## config.mk

```make
export PLATFORM = asap7
export DESIGN_NAME = text_writer_flat
export DESIGN_NICKNAME = d
export VERILOG_FILES = /design/src/rtl/text_writer_if.sv /design/src/rtl/text_writer.sv /design/src/flat_wrapper.sv
export SDC_FILE = /design/constraint.sdc
export NUM_CORES = 1
export LEC_CHECK = 0
export BUFFER_PORTS_ARGS = -buffer_cell BUFx2_ASAP7_75t_R
export CAP_MARGIN = 30
export CORE_ASPECT_RATIO = 0.6
export CORE_MARGIN = 0.75
export CORE_UTILIZATION = 50
export CORNER = TC
export DETAILED_ROUTE_END_ITERATION = 8
export PLACE_DENSITY = 0.7
export REMOVE_ABC_BUFFERS = 1
export SETUP_SLACK_MARGIN = 50.0
export SYNTH_ARGS = -nofsm -noshare
export SYNTH_HDL_FRONTEND = slang
export SYNTH_SLANG_ARGS = --single-unit
```

## constraint.sdc

```tcl
# times in ps, capacitances in fF
create_clock -name clk_25 -period 1010 [get_ports clk_25]
set_clock_uncertainty 20 [all_clocks]
set_input_delay 50.5 -clock clk_25 [delete_from_list [all_inputs] [get_ports clk_25]]
set_output_delay 50.5 -clock clk_25 [all_outputs]
set_load 5 [all_outputs]
```

## src/rtl/text_writer_if.sv

```systemverilog
// Byte-stream input and character-buffer write port of the text writer.
// The slave side is the writer; the master side is the feeder/buffer.
interface text_writer_if #(
  parameter int ADDR_W = 13
);
  logic              in_valid;
  logic [7:0]        in_data;
  logic              in_ready;
  logic              wr_en;
  logic [ADDR_W-1:0] wr_addr;
  logic [7:0]        wr_data;

  modport master (
    output in_valid, in_data,
    input  in_ready, wr_en, wr_addr, wr_data
  );

  modport slave (
    input  in_valid, in_data,
    output in_ready, wr_en, wr_addr, wr_data
  );
endinterface

```

## src/rtl/text_writer.sv

```systemverilog
// Converts a byte stream into character-buffer writes for a
// wrap-around text terminal: cursor, CR/LF/BS/FF, line and screen clears.
module text_writer #(
  parameter int         COLS   = 106,
  parameter int         ROWS   = 60,
  parameter int         ADDR_W = 13,
  parameter logic [7:0] FILL   = 8'h20
) (
  input  logic         clk_25,
  input  logic         rst_n,
  text_writer_if.slave bus,
  output logic         busy,
  output logic [6:0]   cursor_col,
  output logic [5:0]   cursor_row
);

  typedef enum logic [1:0] {
    CLR_SCR,
    CLR_LINE,
    IDLE
  } state_e;

  localparam logic [ADDR_W-1:0] LAST_A = ADDR_W'(COLS*ROWS-1);
  localparam logic [ADDR_W-1:0] COLS_A = ADDR_W'(COLS);
  localparam logic [ADDR_W-1:0] CM1_A  = ADDR_W'(COLS-1);
  localparam logic [ADDR_W-1:0] ONE_A  = ADDR_W'(1);
  localparam logic [6:0]        COL_MX = 7'(COLS-1);
  localparam logic [5:0]        ROW_MX = 6'(ROWS-1);

  state_e            state_q, state_d;
  logic [ADDR_W-1:0] cnt_q, cnt_d;
  logic [ADDR_W-1:0] base_q, base_d;
  logic [ADDR_W-1:0] addr_q, addr_d;
  logic [6:0]        col_q, col_d;
  logic [5:0]        row_q, row_d;
  logic              wen_q, wen_d;
  logic [7:0]        data_q, data_d;

  logic [ADDR_W-1:0] clr_last;
  logic [ADDR_W-1:0] cur_addr;
  logic [ADDR_W-1:0] bs_addr;
  logic [ADDR_W-1:0] nxt_base;
  logic [5:0]        nxt_row;
  logic              is_prt;
  logic              is_lf;
  logic              is_cr;
  logic              is_bs;
  logic              is_ff;

  assign bus.in_ready = (state_q == IDLE);
  assign busy         = (state_q != IDLE);
  assign bus.wr_en    = wen_q;
  assign bus.wr_addr  = addr_q;
  assign bus.wr_data  = data_q;
  assign cursor_col   = col_q;
  assign cursor_row   = row_q;

  // base_q tracks row*COLS so no multiplier is needed
  assign clr_last = (state_q == CLR_SCR) ? LAST_A
                                         : base_q + CM1_A;
  assign cur_addr = base_q + ADDR_W'(col_q);
  assign bs_addr  = base_q + ADDR_W'(col_q - 7'd1);
  assign nxt_row  = (row_q == ROW_MX) ? '0 : row_q + 6'd1;
  assign nxt_base = (row_q == ROW_MX) ? '0 : base_q + COLS_A;

  assign is_prt = (bus.in_data >= 8'h20) && (bus.in_data != 8'h7F);
  assign is_lf  = (bus.in_data == 8'h0A);
  assign is_cr  = (bus.in_data == 8'h0D);
  assign is_bs  = (bus.in_data == 8'h08);
  assign is_ff  = (bus.in_data == 8'h0C);

  always_comb begin
    state_d = state_q;
    cnt_d   = cnt_q;
    base_d  = base_q;
    col_d   = col_q;
    row_d   = row_q;
    wen_d   = 1'b0;
    addr_d  = addr_q;
    data_d  = data_q;
    unique case (state_q)
      CLR_SCR, CLR_LINE: begin
        wen_d  = 1'b1;
        addr_d = cnt_q;
        data_d = FILL;
        cnt_d  = cnt_q + ONE_A;
        if (cnt_q == clr_last) state_d = IDLE;
      end
      IDLE: begin
        if (bus.in_valid) begin
          unique case (1'b1)
            is_prt: begin
              wen_d  = 1'b1;
              addr_d = cur_addr;
              data_d = bus.in_data;
              if (col_q != COL_MX) begin
                col_d = col_q + 7'd1;
              end else begin
                col_d   = '0;
                row_d   = nxt_row;
                base_d  = nxt_base;
                cnt_d   = nxt_base;
                state_d = CLR_LINE;
              end
            end
            is_lf: begin
              col_d   = '0;
              row_d   = nxt_row;
              base_d  = nxt_base;
              cnt_d   = nxt_base;
              state_d = CLR_LINE;
            end
            is_cr: col_d = '0;
            is_bs: begin
              if (col_q != 7'd0) begin
                col_d  = col_q - 7'd1;
                wen_d  = 1'b1;
                addr_d = bs_addr;
                data_d = FILL;
              end
            end
            is_ff: begin
              col_d   = '0;
              row_d   = '0;
              base_d  = '0;
              cnt_d   = '0;
              state_d = CLR_SCR;
            end
            default: ;
          endcase
        end
      end
      default: state_d = CLR_SCR;
    endcase
  end

  always_ff @(posedge clk_25 or negedge rst_n) begin
    if (!rst_n) begin
      state_q <= CLR_SCR;
      cnt_q   <= '0;
      base_q  <= '0;
      col_q   <= '0;
      row_q   <= '0;
      wen_q   <= 1'b0;
      addr_q  <= '0;
      data_q  <= '0;
    end else begin
      state_q <= state_d;
      cnt_q   <= cnt_d;
      base_q  <= base_d;
      col_q   <= col_d;
      row_q   <= row_d;
      wen_q   <= wen_d;
      addr_q  <= addr_d;
      data_q  <= data_d;
    end
  end

endmodule

```

## src/flat_wrapper.sv

```systemverilog
// flat-port wrapper written by rule: the top's interface ports become plain ports
module text_writer_flat 
#(
  parameter int         COLS   = 106,
  parameter int         ROWS   = 60,
  parameter int         ADDR_W = 13,
  parameter logic [7:0] FILL   = 8'h20
)
  (clk_25, rst_n, busy, cursor_col, cursor_row, bus_in_valid, bus_in_data, bus_in_ready, bus_wr_en, bus_wr_addr, bus_wr_data);
  text_writer_if #(.ADDR_W(ADDR_W)) bus_i ();
  input  logic clk_25;
  input  logic rst_n;
  output logic busy;
  output logic [6:0] cursor_col;
  output logic [5:0] cursor_row;
  input wire logic [$bits(bus_i.in_valid)-1:0] bus_in_valid;
  input wire logic [$bits(bus_i.in_data)-1:0] bus_in_data;
  output wire logic [$bits(bus_i.in_ready)-1:0] bus_in_ready;
  output wire logic [$bits(bus_i.wr_en)-1:0] bus_wr_en;
  output wire logic [$bits(bus_i.wr_addr)-1:0] bus_wr_addr;
  output wire logic [$bits(bus_i.wr_data)-1:0] bus_wr_data;
  assign bus_i.in_valid = bus_in_valid;
  assign bus_i.in_data = bus_in_data;
  assign bus_in_ready = bus_i.in_ready;
  assign bus_wr_en = bus_i.wr_en;
  assign bus_wr_addr = bus_i.wr_addr;
  assign bus_wr_data = bus_i.wr_data;
  text_writer #(.COLS(COLS), .ROWS(ROWS), .ADDR_W(ADDR_W), .FILL(FILL)) u_core (.clk_25(clk_25), .rst_n(rst_n), .bus(bus_i), .busy(busy), .cursor_col(cursor_col), .cursor_row(cursor_row));
endmodule
```

==> out/qor.yml, run 1 <==
status: "complete, no violations"
syn-cell-area_um2: 79.2
drtPass1Iterations: 4
ir_drop_v: 0.000544
setup_viol: 0
synth_top_area_cell: "DFFASRHQNx1"
drtAntennaViolNets: 0
cp_slowest_cell: "DFFASRHQNx1"
critPathMaxStageDelay_ps: 113
end_kind: "flip-flop"
period_needed_ps: 574
tightest_slew_ps: 237
grt_pass1_wl_um: 2760
yosys_register_bits: 63
reg2reg_from: "u_core.cursor_col[0]$_DFFE_PN0P_"
synth.area.top_cells: "DFFASRHQNx1 30%, AO21x1 6.9%, XNOR2x2 6.7%"
grt_max_degree: 64
cts_root_buf: "BUFx4"
hpwl_um: 1290
avgSynthCellArea_um2: 0.126
area_growth_pct: 8.91
insertedDiodeCount: 0
routed-wl-m3_um: 751
viasPerCell: 8.01
p_sw_share_pct: 28.3
overflow: 0
p_clk_share_pct: 50.1
critical_path.top_delay_family: "simple AND/OR/NAND/NOR gates"
synth_compound_area_share_pct: 26.5
p_comb_share_pct: 7.1
drt-m2-wl_um: 762
remaining_drc_errors: 0
fmax_ghz: 1.74
reg2reg_depth: 9
relSlewSlack_pct: 25.9
grt_pass1_vias: 5382
worstPathArrival_ps: 599
portBuffers: 47
yosysUniqueCellTypes: 49
nets: 719
wl_um: 1740
worst-setup-path-type: "flip-flop to flip-flop"
hold_buffers: 0
cpMostUsedCell: "AND2x2"
die_h_um: 11.2
num_vias: 6255
worstSetupStartpointType: "flip-flop"
synth.top_cell.area_share_pct: 30.2
fin_crit_sh_pct: 56.8
cts_buffer_depth: 2
finalHoldViolCount: 0
final_util_pct: 56.3
post-place-ws_ps: 440
design.die.area_um2: 200
drive_above_1_share_pct: 32.1
yosysSeqAreaShare_pct: 30.2
p_per_area_nw_per_um2: 1360
routedWlPerCell_um: 2.23
synthArstFlopShare_pct: 100
netSwitchingPower_w: 0.0000332
path_cells: "AND5x1, NAND2x1, OR3x1, NAND2x2, AND2x2, INVx3, AND2x2, INVx1, OA31x2"
worst_slack_ps: 436
leakage_nw: 84.0
fin_tns_setup_ps: 0
synth_comb_area_leader: "compound AO/OA/AOI/OAI gates"
cp.required_ps: 1036
yosys_warnings: 1
core_um2: 153
cts_resized: 0
drv_slew: 0
rows: 35
sequentialPowerShare_pct: 42.8
chipWidth_um: 17.7
htree_levels: 3
rsz0062_at_grt: "false"
drtIter0Drc: 169
pin_count: 48
yosys_most_used_dff: "DFFASRHQNx1"
initial_core_util_pct: 51.7
gp_congestion: 0.594
synth_fa_ha_area_share_pct: 0.681
r2r_end: "u_core.bus.wr_addr[12]$_DFFE_PN0P_"
clkTransAtPathRegs_ps: 22
internal_power_w: 0.0000841
synth_xor_area_share_pct: 8.73
netlist_instances: 626
rrSetupSlack_ps: 436
path_max_fanout: 20
cts_setup_buffers: 0
grt_usage_pct: 10.8
clock_latency_ps: 64
min_path_type: "input pin to asynchronous set/reset pin"
cts_inserted_buffers: 9
synthSimpleGateAreaFrac_pct: 25.6
cts_sinks: 63
crit_buf_inv: 2
max_cap_viol_count: 0
m4WireLength_um: 205
cts_tree: "done"
## layer usage
| layer | GRT usage [%] | vias up | share of wire [%] |
|---|---|---|---|
| M1 | - | 2279 | - |
| M2 | 29.2 | 3470 | 44 |
| M3 | 19.0 | 464 | 43 |
| M4 | 2.97 | 42 | 12 |
| M5 | 1.51 | 0 | 1.3 |
| M6 | 0 | 0 | 0 |
| M7 | 0 | - | 0 |
## power groups by stage
stage          clock (W)  combinational, W  sequential, W
2_1_floorplan          0        0.00000435      0.0000518
3_3_place_gp           0        0.00000746      0.0000518
3_5_place_dp           0        0.00000754      0.0000518
4_1_cts        0.0000601        0.00000757      0.0000502
5_1_grt        0.0000622        0.00000889      0.0000501
6_report       0.0000588        0.00000830      0.0000502
## kinds of logic (layout without fill, tap and decap cells)
| kind of cell | after synthesis | count (layout) |
|---|---|---|
| simple gates | 218 | 218 |
| other cells | 1 | 63 |
| compound gates | 189 | 189 |
| buf+inv | 109 | 132 |
| flops | 63 | 63 |
| xor+xnor | 43 | 43 |
| fa+ha+maj | 3 | 3 |
## stage by stage
step                      area (µm²)  power (W)  std cells  hold slack (ps)
after floorplan                 78.2  0.0000561        644             9.34
after global routing            86.2   0.000121        781            0.535
after CTS                       85.7   0.000118        779             2.76
after detailed placement        83.9  0.0000593        763             38.5
final                           86.2   0.000117        781            0.217
after global placement          83.9  0.0000592        763             38.4
## cell usage in the layout, fill, tap and decap left out, types with 5 or more instances in the layout
cell / netlist / routed
OR3x1: 46 / 46
AND2x2: 27 / 27
INVx1: 63 / 63
OA211x2: 27 / 27
XNOR2x2: 33 / 33
XOR2x2: 9 / 9
DFFASRHQNx1: 63 / 63
TIEHIx1: 1 / 63
AOI22x1: 7 / 7
AND3x1: 25 / 25
AO32x1: 5 / 5
BUFx4: 1 / 9
OR4x1: 11 / 11
OAI21x1: 19 / 19
NOR2x1: 25 / 25
NAND3x1: 5 / 5
AND4x1: 11 / 11
OA21x2: 33 / 33
AOI21x1: 15 / 15
AND5x1: 6 / 6
OR2x2: 17 / 17
NAND2x1: 35 / 35
AO21x1: 62 / 62
BUFx2: 29 / 51
## worst reg2reg max path: cells and delay by family (launching register included)
kind            cells  stage delay, ps
compound gates      1              29
buf+inv             2              57
flops               1             113
simple gates        6             338
## sequential cells by signal (all words and copies together), names as in the netlist
register,count
u_core.base_q,13
u_core.bus.wr_addr,13
u_core.cnt_q,13
u_core.bus.wr_data,8
u_core.cursor_col,7
u_core.cursor_row,6
u_core.state_q,2
u_core.bus.wr_en,1
## cells in the mapped netlist (2+ instances only)
cell          n
INVx1        63
AO22x1        4
AOI22x1       7
OA211x2      27
NAND3x1       5
BUFx4f        4
NOR2x1       25
OR2x2        17
OAI21x1      19
NAND2x1      35
AND4x1       11
AND2x2       27
AOI211x1      2
XNOR2x2      33
AO21x1       62
DFFASRHQNx1  63
OR4x1        11
BUFx3         8
BUFx2        29
OA31x2        3
OR5x1         4
AO221x1       3
NAND2x2       2
XOR2x2        9
AND3x1       25
OR3x1        46
FAx1          2
AND5x1        6
OA21x2       33
AOI21x1      15
AO32x1        5
OAI22x1       4
## area by class of cell
| class | instances | area (µm²) |
|---|---|---|
| Tap cell | 70 | 2.04 |
| Multi-Input combinational cell | 453 | 48.7 |
| Clock buffer | 15 | 1.75 |
| Tie cell | 63 | 2.76 |
| Fill cell | 794 | 66.9 |
| Sequential cell | 63 | 23.9 |
| Clock inverter | 1 | 0.0875 |
| Timing Repair Buffer | 51 | 4.11 |
| Inverter | 65 | 2.89 |
## worst max path at each step
| stage | startpoint | to | slack, ps | cells after the start |
|---|---|---|---|---|
| 2_1_floorplan | u_core.state_q[1]$_DFFE_PN0P_ | u_core.cursor_col[2]$_DFFE_PN0P_ | 326 | 8 |
| 5_1_grt | u_core.cursor_col[0]$_DFFE_PN0P_ | u_core.bus.wr_addr[9]$_DFFE_PN0P_ | 420 | 9 |
| 4_1_cts | u_core.cursor_col[0]$_DFFE_PN0P_ | u_core.bus.wr_addr[12]$_DFFE_PN0P_ | 446 | 9 |
| 6_report | u_core.cursor_col[0]$_DFFE_PN0P_ | u_core.bus.wr_addr[12]$_DFFE_PN0P_ | 436 | 9 |
| 3_3_place_gp | bus_in_data[1] | u_core.bus.wr_addr[6]$_DFFE_PN0P_ | 450 | 14 |
| 3_5_place_dp | bus_in_data[1] | u_core.bus.wr_addr[6]$_DFFE_PN0P_ | 440 | 14 |
Power figures use the tool's default switching activity.
==> run 2: changes to the inputs <==
clock period = 536 ps   (was 1010 ps; I/O delays follow)
==> run 2 against run 1 <==
Against the previous run:
- first-iteration DRC count is 11% higher
- power is 74% higher
- cell area is 2.1% higher
- routed wire length is 4.4% higher
- register-to-register slack worse by 360 ps
- global-route usage is 0.53 points higher
- critical endpoint unchanged
- highest routed layer unchanged
==> out/qor.yml, run 2 (synthesis gave the netlist of run 1 again) <==
drive_above_1_share_pct: 34.9  # +2.8 points
max_cap_viol_count: 0  # unchanged
hpwl_um: 1340  # +4.4%
pin_count: 48  # unchanged
drtIter0Drc: 188  # +11%
cts_resized: 0  # unchanged
reg2reg_depth: 9  # unchanged
area_growth_pct: 11.2
cts_setup_buffers: 0  # unchanged
drv_slew: 0  # unchanged
portBuffers: 47  # unchanged
clock_latency_ps: 63  # about the same
leakage_nw: 86.8  # +3.4%
grt_max_degree: 49  # -23%
clkTransAtPathRegs_ps: 22  # about the same
cts_sinks: 63  # unchanged
finalHoldViolCount: 0  # unchanged
die_h_um: 11.2  # unchanged
design.die.area_um2: 200  # unchanged
cts_root_buf: "BUFx4"
core_um2: 153  # unchanged
hold_buffers: 20  # +20
cp.required_ps: 562  # -473 ps
layoutNonFillerInstCount: 812  # +4.0%
grt_usage_pct: 11.3  # +0.53 points
setup_viol: 0  # unchanged
drtAntennaViolNets: 0  # unchanged
rows: 35  # unchanged
fmax_ghz: 2.15  # +24%
cts_tree: "done"
insertedDiodeCount: 0  # unchanged
cts_buffer_depth: 2  # unchanged
nets: 752  # +4.6%
status: "complete, no violations"
end_kind: "flip-flop"
chipWidth_um: 17.7  # unchanged
final_cell_mix: "68 x BUFx2, 63 x INVx1, 63 x DFFASRHQNx1, 63 x TIEHIx1, 62 x AO21x1"
p_per_area_nw_per_um2: 2310  # +70%
htree_levels: 3  # unchanged
worst-setup-path-type: "flip-flop to flip-flop"
period_needed_ps: 464  # -110 ps
initial_core_util_pct: 51.7  # unchanged
routedWlPerCell_um: 2.24  # +0.44%
fin_crit_sh_pct: 86.6  # +30 points
tightest_slew_ps: 160  # -77.0 ps
rsz0062_at_grt: "false"
gp_congestion: 0.596  # +0.27%
wl_um: 1820  # +4.4%
relSlewSlack_pct: 50.0  # +24 points
placed_cells: 778  # +2.0%
viasPerCell: 7.95  # -0.71%
overflow: 0  # unchanged
num_vias: 6457  # +3.2%
ir_drop_v: 0.00124  # +130%
min_path_type: "input pin to asynchronous set/reset pin"
remaining_drc_errors: 0  # unchanged
hold_ws_ps: 8.07  # +7.85 ps
post-place-ws_ps: 44.1  # -396 ps
fin_tns_setup_ps: 0  # unchanged
grt_pass1_wl_um: 2900  # +5.3%
worstPathArrival_ps: 491  # -109 ps
path_max_fanout: 15  # -25%
drt-m2-wl_um: 755  # -0.92%
routed-wl-m3_um: 817  # +8.8%
drtPass1Iterations: 4  # unchanged
worstSetupStartpointType: "flip-flop"
grt_pass1_vias: 5752  # +6.9%
final_common_cell: "BUFx2"
m4WireLength_um: 211  # +2.9%
worst_slack_ps: 71.7  # -364 ps
cts_inserted_buffers: 9  # unchanged
[run 2: through the flow]
step           instance area (µm²)  util, %  power [W]
2_1_floorplan                 78.2        -   0.000106
3_5_place_dp                  85.2     55.6   0.000112
4_1_cts                       88.1     57.5   0.000205
6_report                      88.1     57.5   0.000204
3_3_place_gp                  85.2     55.6   0.000112
5_1_grt                       88.1     57.5   0.000211
[run 2: layer usage]
metal  vias up  global-route usage [%]  part of all wire (%)
M1        2342                       -                     -
M2        3599                    29.7                    42
M6           0                       0                     0
M7           -                       0                     0
M3         463                    20.7                    45
M4          53                    2.79                    12
M5           0                    1.95                   1.9
[run 2: layout make-up]
cell class	count	area, µm²
clock inverter	3	0.248
sequential	63	23.9
fill	829	65.0
clock buffer	11	1.17
timing repair buffer	84	6.37
tie	63	2.76
inverter	65	2.89
multi-input combinational	453	48.7
tap	70	2.04
[run 2: worst paths after layout]
check / start / endpoint / slack (ps)
max: u_core.cursor_col[2]$_DFFE_PN0P_ / u_core.bus.wr_addr[12]$_DFFE_PN0P_ / 72
min: rst_n / u_core.cnt_q[1]$_DFFE_PN0P_ / 8
max reg2reg: u_core.cursor_col[2]$_DFFE_PN0P_ / u_core.bus.wr_addr[12]$_DFFE_PN0P_ / 72
min reg2reg: u_core.bus.wr_addr[0]$_DFFE_PN0P_ / u_core.bus.wr_addr[0]$_DFFE_PN0P_ / 37
max in group asynchronous: rst_n / u_core.bus.wr_data[5]$_DFFE_PN0P_ / 426
min in group clk_25: bus_in_valid / u_core.state_q[1]$_DFFE_PN0P_ / 14
[run 2: report_power, final]
part	internal (W)	leakage [nW]	switching [W]	total, W
registers	0.0000945	10.8	0	0.0000945
clock network	0.0000406	1.66	0.0000513	0.0000919
logic	0.00000529	74.4	0.0000120	0.0000173
[run 2: critical path, stage by stage (launching register included)]
cell         delay (ps)
DFFASRHQNx1          77
AND5x1               64
NAND2x1              24
OR3x1                67
NAND2x2              23
AND2x2               51
INVx3                35
AND2x2               37
INVx1                14
OA31x2               29
==> run 3: changes to the inputs <==
HOLD_SLACK_MARGIN = 15.0   (was unset)
==> run 3 against run 2 <==
Against the previous run:
- clock-buffer cell count unchanged
- first-iteration DRC count down 12%
- largest power group unchanged
- critical path depth unchanged
- critical endpoint unchanged
==> out/qor.yml, run 3 (synthesis gave the netlist of run 1 again) <==
hpwl_um: 1340  # unchanged
worstSetupStartpointType: "flip-flop"
htree_levels: 3  # unchanged
num_vias: 6611  # +2.4%
portBuffers: 47  # unchanged
cp_slowest_cell: "DFFASRHQNx1"
cp.required_ps: 562  # about the same
ir_drop_v: 0.00124  # -0.22%
wl_um: 1830  # +0.50%
worstPathArrival_ps: 491  # about the same
period_needed_ps: 465  # +0.837 ps
worst-setup-path-type: "flip-flop to flip-flop"
cts_buffer_depth: 2  # unchanged
design.die.area_um2: 200  # unchanged
drt-m2-wl_um: 741  # -1.9%
drtIter0Drc: 165  # -12%
fin_tns_setup_ps: 0  # unchanged
fill_cells: 832  # +0.36%
top_layer_used: "M5"
routedWlPerCell_um: 2.22  # -0.73%
rsz0062_at_grt: "false"
critPathMaxStageDelay_ps: 77  # about the same
final_cell_mix: "78 x BUFx2, 63 x INVx1, 63 x DFFASRHQNx1, 63 x TIEHIx1, 62 x AO21x1"
relSlewSlack_pct: 49.1  # -0.87 points
end_kind: "flip-flop"
cts_sinks: 63  # unchanged
drtAntennaViolNets: 0  # unchanged
drive_above_1_share_pct: 35.8  # +0.87 points
reg2reg_depth: 9  # unchanged
cts_inserted_buffers: 9  # unchanged
p_per_area_nw_per_um2: 2300  # -0.46%
drv_slew: 0  # unchanged
clock_latency_ps: 63  # about the same
routed-wl-m3_um: 826  # +1.1%
setup_viol: 0  # unchanged
overflow: 0  # unchanged
leakage_nw: 87.8  # +1.2%
min_path_cells: 5
die_h_um: 11.2  # unchanged
drtPass1Iterations: 4  # unchanged
status: "complete, no violations"
finalHoldViolCount: 0  # unchanged
grt_pass1_wl_um: 2910  # +0.31%
placed_cells: 778  # unchanged
pin_count: 48  # unchanged
cts_root_buf: "BUFx4"
nets: 762  # +1.3%
path_max_fanout: 15  # unchanged
initial_core_util_pct: 51.7  # unchanged
rows: 35  # unchanged
grt_max_degree: 49  # unchanged
path_cells: "AND5x1, NAND2x1, OR3x1, NAND2x2, AND2x2, INVx3, AND2x2, INVx1, OA31x2"
area_growth_pct: 12.2
insertedDiodeCount: 0  # unchanged
m4WireLength_um: 224  # +6.2%
cts_tree: "done"
fmax_ghz: 2.15  # -0.18%
post-place-ws_ps: 44.1  # unchanged
cpMostUsedCell: "AND2x2"
min_path_type: "input pin to flip-flop"
max_cap_viol_count: 0  # unchanged
layoutNonFillerInstCount: 822  # +1.2%
grt_usage_pct: 11.3  # +0.029 points
grt_pass1_vias: 5784  # +0.56%
clkTransAtPathRegs_ps: 22  # about the same
viasPerCell: 8.04  # +1.1%
chipWidth_um: 17.7  # unchanged
final_common_cell: "BUFx2"
fin_crit_sh_pct: 86.8  # +0.16 points
remaining_drc_errors: 0  # unchanged
gp_congestion: 0.596  # unchanged
tightest_slew_ps: 163  # +2.80 ps
cts_resized: 0  # unchanged
core_um2: 153  # unchanged
worst_slack_ps: 70.9  # -0.837 ps
run 3: cell types whose count changed in the layout (fill, tap and decap cells not counted):
cell | previous run | this run
BUFx2 | 68 | 78
run 3: worst paths after layout:
path	startpoint	end	slack [ps]
max in group asynchronous	rst_n	u_core.bus.wr_addr[9]$_DFFE_PN0P_	426
worst min register to register	u_core.bus.wr_addr[0]$_DFFE_PN0P_	u_core.bus.wr_addr[0]$_DFFE_PN0P_	37
min in group asynchronous	rst_n	u_core.cnt_q[1]$_DFFE_PN0P_	24
worst max register to register	u_core.cursor_col[2]$_DFFE_PN0P_	u_core.bus.wr_addr[12]$_DFFE_PN0P_	71
worst min-delay path	bus_in_valid	u_core.cursor_col[6]$_DFFE_PN0P_	22
worst max-delay path	u_core.cursor_col[2]$_DFFE_PN0P_	u_core.bus.wr_addr[12]$_DFFE_PN0P_	71
run 3: timing repair:
item	4_1_cts	5_1_grt
hold buffers	28	2
setup buffers	0	0
setup endpoints to repair	0	0
endpoints found under the hold margin	26	2
run 3: final cells by class:
type,instances,area [µm²],area share (%)
flip-flops and latches,63,23.9,26.9
repair buffers,94,7.10,8.00
multi-input cells,453,48.7,54.9
tie cells,63,2.76,3.10
well taps,70,2.04,2.30
clock inverters,3,0.248,0.279
inverters,65,2.89,3.25
clock buffers,11,1.17,1.31
run 3: metal layers:
metal | up-vias | track usage, %
M1 | 2362 | -
M2 | 3678 | 29.6
M3 | 515 | 20.9
M4 | 56 | 2.81
M5 | 0 | 1.95
M6 | 0 | 0
M7 | - | 0
run 3: power by group:
group          internal [W]  switching (W)  leakage (nW)
sequential        0.0000945              0          10.8
combinational    0.00000575      0.0000121          75.4
clock             0.0000406      0.0000514          1.66
run 3: critical path, delay by kind of cell, from the launching register on:
kind,cells,cell delay [ps]
buf+inv,2,48
simple gates,6,269
flops,1,77
compound gates,1,28
run 3: metrics by stage:
stage          hold slack, ps  util [%]  total power (W)  instance area (µm²)
2_1_floorplan           -14.4         -         0.000106                 78.2
3_3_place_gp             16.6      55.6         0.000112                 85.2
3_5_place_dp             16.5      55.6         0.000112                 85.2
4_1_cts                  15.6      57.9         0.000205                 88.6
5_1_grt                  17.9      58.0         0.000211                 88.8
6_report                 22.1      58.0         0.000205                 88.8
